$ cat config.mk
export PLATFORM = asap7
export DESIGN_NAME = gmii_tx_mac
export DESIGN_NICKNAME = d
export VERILOG_FILES = /design/src/rtl/eth_pkg.sv /design/src/rtl/crc32_d8.sv /design/src/rtl/gmii_tx_mac.sv
export SDC_FILE = /design/constraint.sdc
export NUM_CORES = 1
export LEC_CHECK = 0
export BUFFER_PORTS_ARGS = -buffer_cell BUFx2_ASAP7_75t_R
export CORE_UTILIZATION = 45
export CORNER = BC
export DETAILED_ROUTE_END_ITERATION = 10
export SLEW_MARGIN = 25
export SYNTH_ARGS = -nofsm -noshare
export SYNTH_HDL_FRONTEND = slang
export SYNTH_SLANG_ARGS = --single-unit
$ cat constraint.sdc
# times in ps, capacitances in fF
create_clock -name tx_clk -period 360 [get_ports tx_clk]
set_input_delay 18 -clock tx_clk [delete_from_list [all_inputs] [get_ports tx_clk]]
set_output_delay 18 -clock tx_clk [all_outputs]
set_load 0.5 [all_outputs]
$ cat src/rtl/eth_pkg.sv
// Shared Ethernet definitions for the GMII MAC paths: FSM encoding, framing bytes,
// CRC-32 constants and default length limits.
package eth_pkg;

    localparam logic [2:0] ST_IDLE     = 3'd0;
    localparam logic [2:0] ST_PREAMBLE = 3'd1;
    localparam logic [2:0] ST_SFD      = 3'd2;
    localparam logic [2:0] ST_DATA     = 3'd3;
    localparam logic [2:0] ST_PAD      = 3'd4;
    localparam logic [2:0] ST_FCS      = 3'd5;
    localparam logic [2:0] ST_IFG      = 3'd6;

    localparam logic [7:0] PREAMBLE_BYTE = 8'h55;
    localparam logic [7:0] SFD_BYTE      = 8'hD5;

    // CRC_POLY_REFL is CRC_POLY bit-reversed, used by the LSB-first datapath.
    localparam logic [31:0] CRC_POLY      = 32'h04C1_1DB7;
    localparam logic [31:0] CRC_POLY_REFL = 32'hEDB8_8320;
    localparam logic [31:0] CRC_INIT      = 32'hFFFF_FFFF;
    localparam logic [31:0] CRC_RESIDUE   = 32'hDEBB_20E3;

    localparam int MIN_DATA_DEF  = 60;
    localparam int MAX_DATA_DEF  = 1514;
    localparam int MAX_JUMBO_DEF = 9014;

endpackage

$ cat src/rtl/crc32_d8.sv
// One-byte step of the reflected IEEE 802.3 CRC-32; pure combinational so the
// TX and RX paths can share it.
module crc32_d8
    import eth_pkg::*;
(
    input  logic [31:0] crc,
    input  logic [7:0]  data,
    output logic [31:0] crc_next
);

    logic [31:0] c;

    always_comb begin
        c = crc ^ {24'h0, data};
        for (int i = 0; i < 8; i++) begin
            c = c[0] ? ((c >> 1) ^ CRC_POLY_REFL) : (c >> 1);
        end
        crc_next = c;
    end

endmodule

$ cat src/rtl/gmii_tx_mac.sv
// GMII transmit MAC: frames the sender's byte stream with preamble, SFD, padding,
// FCS and inter-frame gap. All outputs are registered.
module gmii_tx_mac
    import eth_pkg::*;
#(
    parameter int PREAMBLE_LEN = 7,
    parameter int MIN_DATA     = MIN_DATA_DEF,
    parameter int MAX_DATA     = MAX_DATA_DEF,
    parameter int MAX_JUMBO    = MAX_JUMBO_DEF,
    parameter int IFG_CYCLES   = 12
) (
    input  logic       tx_clk,
    input  logic       reset_n,
    input  logic       conf_tx_en,
    input  logic       conf_tx_jumbo_en,
    input  logic       conf_tx_no_gen_crc,
    input  logic [7:0] mac_tx_data,
    input  logic       mac_tx_dvld,
    output logic       mac_tx_ack,
    output logic [7:0] gmii_txd,
    output logic       gmii_tx_en,
    output logic       gmii_tx_er,
    output logic       tx_frame_done,
    output logic       tx_frame_err,
    output logic [2:0] tx_state
);

    // Handshake: mac_tx_dvld is the sender's valid. mac_tx_ack pulses in the SFD
    // cycle and byte 0 is taken then; after that every cycle with mac_tx_dvld=1
    // delivers the next byte, and the first cycle with mac_tx_dvld=0 ends the frame.

    logic [2:0]  state;
    logic [13:0] cnt;
    logic [7:0]  ifg_cnt;
    logic [1:0]  fcs_idx;
    logic [31:0] crc;
    logic [31:0] crc_seed;
    logic [31:0] crc_next;
    logic [31:0] crc_fin;
    logic [7:0]  crc_in;
    logic [7:0]  fcs_byte;
    logic [13:0] max_len;
    logic [13:0] cnt_inc;
    logic        jumbo_q;
    logic        no_crc_q;
    logic        drain;

    assign tx_state = state;
    assign max_len  = jumbo_q ? 14'(MAX_JUMBO) : 14'(MAX_DATA);
    assign cnt_inc  = (cnt == '1) ? cnt : cnt + 14'd1;
    assign crc_seed = (state == ST_SFD) ? CRC_INIT : crc;
    assign crc_in   = (mac_tx_dvld && (state == ST_SFD || state == ST_DATA)) ? mac_tx_data : 8'h00;
    assign crc_fin  = ~crc;
    assign fcs_byte = crc_fin[{fcs_idx, 3'b000} +: 8];

    crc32_d8 u_crc (
        .crc      (crc_seed),
        .data     (crc_in),
        .crc_next (crc_next)
    );

    always_ff @(posedge tx_clk or negedge reset_n) begin
        if (!reset_n) begin
            state         <= ST_IDLE;
            cnt           <= '0;
            ifg_cnt       <= '0;
            fcs_idx       <= '0;
            crc           <= CRC_INIT;
            jumbo_q       <= 1'b0;
            no_crc_q      <= 1'b0;
            drain         <= 1'b0;
            gmii_txd      <= 8'h00;
            gmii_tx_en    <= 1'b0;
            gmii_tx_er    <= 1'b0;
            mac_tx_ack    <= 1'b0;
            tx_frame_done <= 1'b0;
            tx_frame_err  <= 1'b0;
        end else begin
            mac_tx_ack    <= 1'b0;
            tx_frame_done <= 1'b0;
            tx_frame_err  <= 1'b0;
            gmii_tx_er    <= 1'b0;
            if (!mac_tx_dvld) drain <= 1'b0;

            case (state)
                ST_IDLE: begin
                    gmii_tx_en <= 1'b0;
                    gmii_txd   <= 8'h00;
                    if (mac_tx_dvld && conf_tx_en && !drain) begin
                        state      <= ST_PREAMBLE;
                        cnt        <= 14'd1;
                        jumbo_q    <= conf_tx_jumbo_en;
                        no_crc_q   <= conf_tx_no_gen_crc;
                        gmii_txd   <= PREAMBLE_BYTE;
                        gmii_tx_en <= 1'b1;
                    end
                end
                ST_PREAMBLE: begin
                    if (cnt == 14'(PREAMBLE_LEN)) begin
                        state      <= ST_SFD;
                        gmii_txd   <= SFD_BYTE;
                        mac_tx_ack <= 1'b1;
                    end else begin
                        cnt      <= cnt_inc;
                        gmii_txd <= PREAMBLE_BYTE;
                    end
                end
                ST_SFD: begin
                    if (mac_tx_dvld) begin
                        state    <= ST_DATA;
                        gmii_txd <= mac_tx_data;
                        cnt      <= 14'd1;
                        crc      <= crc_next;
                    end else begin
                        state        <= ST_IFG;
                        ifg_cnt      <= '0;
                        gmii_txd     <= 8'h00;
                        gmii_tx_er   <= 1'b1;
                        tx_frame_err <= 1'b1;
                    end
                end
                ST_DATA: begin
                    if (mac_tx_dvld && cnt >= max_len) begin
                        // Oversize: poison the wire and swallow the rest of the sender's frame.
                        state        <= ST_IFG;
                        ifg_cnt      <= '0;
                        gmii_txd     <= 8'h00;
                        gmii_tx_er   <= 1'b1;
                        tx_frame_err <= 1'b1;
                        drain        <= 1'b1;
                    end else if (mac_tx_dvld) begin
                        gmii_txd <= mac_tx_data;
                        cnt      <= cnt_inc;
                        crc      <= crc_next;
                    end else if (no_crc_q) begin
                        // The last byte was already on the wire; done follows one cycle later.
                        state         <= ST_IFG;
                        ifg_cnt       <= '0;
                        gmii_txd      <= 8'h00;
                        gmii_tx_en    <= 1'b0;
                        tx_frame_done <= 1'b1;
                    end else if (cnt < 14'(MIN_DATA)) begin
                        state    <= ST_PAD;
                        gmii_txd <= 8'h00;
                        cnt      <= cnt_inc;
                        crc      <= crc_next;
                    end else begin
                        state    <= ST_FCS;
                        gmii_txd <= fcs_byte;
                        fcs_idx  <= fcs_idx + 2'd1;
                    end
                end
                ST_PAD: begin
                    if (cnt < 14'(MIN_DATA)) begin
                        gmii_txd <= 8'h00;
                        cnt      <= cnt_inc;
                        crc      <= crc_next;
                    end else begin
                        state    <= ST_FCS;
                        gmii_txd <= fcs_byte;
                        fcs_idx  <= fcs_idx + 2'd1;
                    end
                end
                ST_FCS: begin
                    gmii_txd <= fcs_byte;
                    fcs_idx  <= fcs_idx + 2'd1;
                    if (fcs_idx == 2'd3) begin
                        state         <= ST_IFG;
                        ifg_cnt       <= '0;
                        tx_frame_done <= 1'b1;
                    end
                end
                ST_IFG: begin
                    gmii_tx_en <= 1'b0;
                    gmii_txd   <= 8'h00;
                    if (ifg_cnt == 8'(IFG_CYCLES - 1)) state <= ST_IDLE;
                    else ifg_cnt <= ifg_cnt + 8'd1;
                end
                default: state <= ST_IDLE;
            endcase
        end
    end

endmodule

==> results of run 1 <==
==> metrics by stage <==
stage                     util [%]  instances
after floorplan                  -        729
after global placement       49.25        843
after detailed placement     49.25        843
after CTS                    50.50        865
after global routing         50.50        865
final                        50.50        865
==> cells by family (layout without fill, tap and decap cells) <==
family	after synthesis	in the layout	share of synthesized area [%]
buffers and inverters	83	117	5.979
flip-flops	74	74	32.13
AND/OR/NAND/NOR	214	214	22.39
AO/OA/AOI/OAI	219	219	27.45
other	1	74	0.05010
XOR/XNOR	65	65	11.99
==> synthesized netlist by cell type <==
cell type and number:
INVx6 1, OAI22x1 1, TIEHIx1 1, OA211x2 16
AO221x1 11, AOI21x1 10, OR2x2 13, AOI211x1 2
BUFx6f 4, OA21x2 75, AO211x2 6, AND4x1 5
XOR2x2 7, AO21x1 65, XNOR2x2 55, INVx1 49
XNOR2x1 2, AO22x1 2, NAND2x2 1, OAI21x1 19
OA31x2 1, BUFx2 21, AND3x2 1, AND3x1 21
BUFx3 5, NAND2x1 67, NOR2x1 17, AOI22x1 4
NAND3x1 4, BUFx12f 1, AND5x1 3, XOR2x1 1
DFFASRHQNx1 74, INVx2 1, OR3x1 26, OR3x2 1
OR4x1 4, AO32x1 7, INVx4 1, AND2x2 47
AND2x4 4
==> flip-flops by register name (all words and copies together) (netlist names) <==
register	count
mac_tx_ack	1
gmii_txd	8
jumbo_q	1
tx_frame_err	1
fcs_idx	2
cnt	14
gmii_tx_en	1
ifg_cnt	8
tx_frame_done	1
drain	1
no_crc_q	1
tx_state	3
crc	32
==> final cells by class <==
type,instances,area (sq um)
Clock buffer,13,1.735
Clock inverter,1,0.07290
Fill cell,1046,94.60
Inverter,52,2.406
Multi-Input combinational cell,498,53.99
Sequential cell,74,28.05
Tap cell,102,2.974
Tie cell,74,3.237
Timing Repair Buffer,51,4.039
==> routing by layer <==
metal  vias up  global-route usage (%)  wire length, um
M7           -                       0                0
M6           0                       0                0
M5           0                   1.786               32
M4          36                   2.398              191
M3         371                   18.48              939
M2        3705                   24.99              813
M1        2381                       -                -
==> path summary, 6_finish.rpt <==
kind	endpoint	slack (ps)	cells after the start
max	crc[23]$_DFFE_PN1P_	34	10
min	fcs_idx[1]$_DFFE_PN0P_	-1	2
max reg2reg	crc[23]$_DFFE_PN1P_	34	10
min reg2reg	gmii_tx_en$_DFFE_PN0P_	39	1
max in group asynchronous	cnt[5]$_DFFE_PN0P_	251	3
min in group tx_clk	jumbo_q$_DFFE_PN0P_	6	4
==> what timing repair did <==
| action | in CTS | in global routing |
|---|---|---|
| hold endpoints to repair | 8 | 0 |
| hold buffers | 8 | 0 |
| endpoints found under the setup margin | 0 | 0 |
==> summary.md, run 1 <==
| Metric | Value |
|---|---|
| Clock tree from TritonCTS | done |
| WL final | just under 2 mm |
| Number of global-route vias before repair | around 5700 |
| WP buf/inv | 1 |
| Remaining DRCs | 0 |
| Yosys top cell area share | 32.13% |
| Min Tclk post-route | 326.0 ps |
| Initial DRC Count | 170 |
| Final instance area | 96.51 sq um |
| Die Span Y | roughly 16 um |
| GRT Overall Usage | 9.740% |
| CP Class | register to register |
| Clock sinks | 74 |
| Failing checks | hold timing |
| Row cnt | 51 |
| Post-synthesis sequential area ratio | 32.13% |
| Die width | 15.93 um |
| Crit path DAT | 361 ps |
| Crit path required time | 395 ps |
| Post-Syn Area | slightly below 90 sq um |
| Share of post-route cells with drive strength above 1 | 38.66% |
| Clock Latency Late Sink | a little under 50 ps |
| Most frequent cells in the layout | OA21x2, DFFASRHQNx1, TIEHIx1 |
| Synthesized flop and latch total | 74 |
| Syn Inst Count | 656 |
| Post-DRT Antenna Nets | 0 |
| Worst setup margin | 34.00 ps |
| Cell Area, Placed | approximately 94 sq um |
| CP Capture Type | register |
| Bufs on Longest Clock Path | 2 |
| CP startpoint kind | register |
| Pre-Repair DR Iteration Count | 4 |
| WHS | -1.214 ps |
| Most common cell after layout, fill and taps aside | OA21x2 |
| Post-DP HPWL | 1.491 mm |
| Setup TNS Final | 0 ps |
| Fin crit share | 90.56% |
| I/O pins | 30 |
| # H-tree levels | 3 |
| Rel. slew slack | a little over a third |
| Cts repair resizes | 0 |
| P&R area growth vs syn | 10.54% |
| Setup Fix Bufs, Post-CTS | 0 |
| Final Hold Vio Count | 3 |
| Nets | 774 |
| RD Place Congestion | 0.6133 |
| Initial core utilization | 45.69% |
| Slew Limit Fails | 0 |
| Worst setup path start | tx_state[1]$_DFFE_PN0P_ |
| IO Port Bufs | 29 |
| Avg Inst Size Synth | 0.1331 sq um |
| Run status | complete, but fails checks |
| Core area | ~190 sq um |
| Largest net degree at the start of global routing | 40 |
| Largest stage delay, worst path | 67 ps |
| Root Buffer | BUFx4 |
| Setup violators final | 0 |
| Wire per inst | 2.284 um |
| Worst hold path type | primary input to async pin |
| Max_cap viols | 0 |
| Dpl ws | 38.31 ps |
| Crit-path leading delay family | simple AND/OR/NAND/NOR gates |
| Actual slew at the worst max-slew pin | just over 200 ps |
| Clk pin slew, worst setup/hold paths | 19 ps |
| Area contributors post-synth | DFFASRHQNx1, XNOR2x2, OA21x2 |
| Yosys warns | 1 |
| Diodes inserted | 0 |
| Largest fanout on the critical path | 21 |
| Clock Skew | about 3.7 ps |
| Vias per cell | roughly 7.5 |
| Reg2reg start | tx_state[1]$_DFFE_PN0P_ |
| Crit-path cells | INVx4 -> AND2x4 -> AND3x1 -> XNOR2x2 -> XNOR2x1 -> OR3x1 -> AND2x4 -> OR3x1 -> OA211x2 -> AOI211x1 |
| Unique masters post-synth | 41 |
| Gr ovfl total | 0 |
| Vias | 6493 |
| Cts bufs inserted | 9 |
| RSZ-0062 raised after global routing | no |
| Slowest cell on crit path | DFFASRHQNx1 |
| Post-synth top area cell | DFFASRHQNx1 |
| Max Clock Freq | 3067 MHz |
| Die footprint | 253.7 sq um |
| Global-route wire length before repair | 3.092 mm |
Power of run 1 is not shown: default switching activity piles up to over one toggle a cycle in this logic, so the estimate is an artifact.
==> run 2, diff against run 1 <==
clock period = 388 ps   (was 360 ps; I/O delays follow)
==> summary.md, run 2 (same netlist as run 1, synthesis figures left out) <==
| Metric | Value |
|---|---|
| Post-DRT Antenna Nets | 0 |
| Root Buffer | BUFx4 |
| Gr ovfl total | 0 |
| Regs by FF count | crc x32, cnt x14 |
| M4 Resource Use GR | 2.367% |
| CP Capture Type | register |
| Rel. slew slack | around 32% |
| P&R area growth vs syn | 9.853% |
| Dpl cells | 838 |
| Final Hold Vio Count | 0 |
| Largest net degree at the start of global routing | 55 |
| Actual slew at the worst max-slew pin | ~220 ps |
| Most frequent cells in the layout | OA21x2, DFFASRHQNx1, TIEHIx1 |
| Max Clock Freq | roughly 2900 MHz |
| Worst hold path type | primary input to register |
| Clock tree from TritonCTS | done |
| Clock sinks | 74 |
| # H-tree levels | 3 |
| Hold wc startpoint | conf_tx_no_gen_crc |
| Share of post-route cells with drive strength above 1 | 38.34% |
| Initial core utilization | 45.69% |
| Initial DRC Count | 209 |
| Final Core Density | 50.19% |
| M3 usage | between 10% and 20% |
| Reg2reg start | jumbo_q$_DFFE_PN0P_ |
| Reg2Reg Depth | 11 |
| Die Span Y | 15.93 um |
| Largest Register | crc |
| Diodes inserted | 0 |
| Global-route wire length before repair | 3.006 mm |
| GRT Max-Usage Layer | M2 |
| Fin cells | 861 |
| Fin crit share | 87.91% |
| Most common cell after layout, fill and taps aside | OA21x2 |
| Core area | between 150 and 200 sq um |
| Worst hold path depth | 4 |
| IO Port Bufs | 29 |
| GRT Overall Usage | 9.469% |
| Crit path DAT | 376 ps |
| Clk pin slew, worst setup/hold paths | roughly 19 ps |
| Hold-critical path endpoint | no_crc_q$_DFFE_PN0P_ |
| RR Endpoint | crc[4]$_DFFE_PN1P_ |
| I/O pins | 30 |
| Number of global-route vias before repair | 5578 |
| Fill cells | about 1000 |
| Run status | complete, no violations |
| Clock Latency Late Sink | between 40 and 50 ps |
| Vias | 6422 |
| Vias per cell | about 7.5 |
| CP startpoint kind | register |
| RSZ-0062 raised after global routing | no |
| CP Class | register to register |
| Slew Limit Fails | 0 |
| Max_cap viols | 0 |
| Largest fanout on the critical path | between 50 and 60 |
| Setup TNS Final | 0 ps |
| Wire per inst | roughly 2.2 um |
| Bufs on Longest Clock Path | 2 |
| Nets | around 770 |
| R2r setup slk | 47 ps |
| Row cnt | 51 |
| Remaining DRCs | 0 |
| Clock Skew | about 4.0 ps |
| Die footprint | 253.7 sq um |
| Die width | between 15 and 20 um |
| Crit path required time | 422 ps |
| Number of flip-flops in the largest register | 32 |
| RD Place Congestion | 0.5817 |
| Post-DP HPWL | 1.444 mm |
| WL final | 1.933 mm |
| Min Tclk post-route | about 340 ps |
| Setup violators final | 0 |
| Pre-Repair DR Iteration Count | 4 |
| Cts repair resizes | 0 |
| Routing usage on M2 | 24.82% |
| Cts bufs inserted | 9 |
-- run 2: timing repair --
| item | 4_1_cts | 5_1_grt |
|---|---|---|
| hold buffers | 7 | 0 |
| endpoints found under the setup margin | 0 | 0 |
| setup buffers | 0 | 0 |
| endpoints found under the hold margin | 5 | 0 |
-- run 2: worst max-delay path: stages, from the launching register on --
cell	delay (ps)
DFFASRHQNx1	61
INVx1	26
AO22x1	19
AO221x1	21
OA21x2	17
OA21x2	19
OA31x2	30
AND2x2	21
NAND2x2	7
BUFx6f	19
NAND2x1	24
OA21x2	19
-- run 2: worst max path at each step --
stage | endpoint | slack, ps | start
after floorplan | crc[23]$_DFFE_PN1P_ | 105 | tx_state[0]$_DFFE_PN0P_
after global placement | crc[23]$_DFFE_PN1P_ | 70 | tx_state[2]$_DFFE_PN0P_
after detailed placement | crc[23]$_DFFE_PN1P_ | 67 | tx_state[2]$_DFFE_PN0P_
after CTS | crc[23]$_DFFE_PN1P_ | 62 | tx_state[2]$_DFFE_PN0P_
after global routing | crc[4]$_DFFE_PN1P_ | 44 | jumbo_q$_DFFE_PN0P_
final | crc[4]$_DFFE_PN1P_ | 47 | jumbo_q$_DFFE_PN0P_
-- run 2: final cells by class --
class | instances | area, sq um | share of cell area, %
multi-input cells | 498 | 53.99 | 56.29
flip-flops and latches | 74 | 28.05 | 29.25
repair buffers | 45 | 3.470 | 3.618
tie cells | 74 | 3.237 | 3.375
well taps | 102 | 2.974 | 3.101
inverters | 52 | 2.406 | 2.508
clock buffers | 13 | 1.531 | 1.596
clock inverters | 3 | 0.2479 | 0.2584
-- run 2: stage by stage --
| stage | area (sq um) | hold WS [ps] | setup WS, ps |
|---|---|---|---|
| global route | 95.91 | 3.317 | 44.33 |
| detailed placement | 93.62 | 34.78 | 66.56 |
| floorplan | 90.50 | -6.392 | 104.6 |
| global placement | 93.62 | 34.35 | 70.39 |
| CTS | 95.91 | 4.160 | 61.95 |
| finish | 95.91 | 5.215 | 46.93 |
-- run 2: metal layers --
layer | routed length, um | up-vias | part of all wire (%)
M1 | - | 2371 | -
M6 | 0 | 0 | 0
M3 | 894 | 381 | 46
M7 | 0 | - | 0
M4 | 181 | 26 | 9.4
M2 | 831 | 3644 | 43
M5 | 26 | 0 | 1.3
Power of run 2 is left out for the same reason.
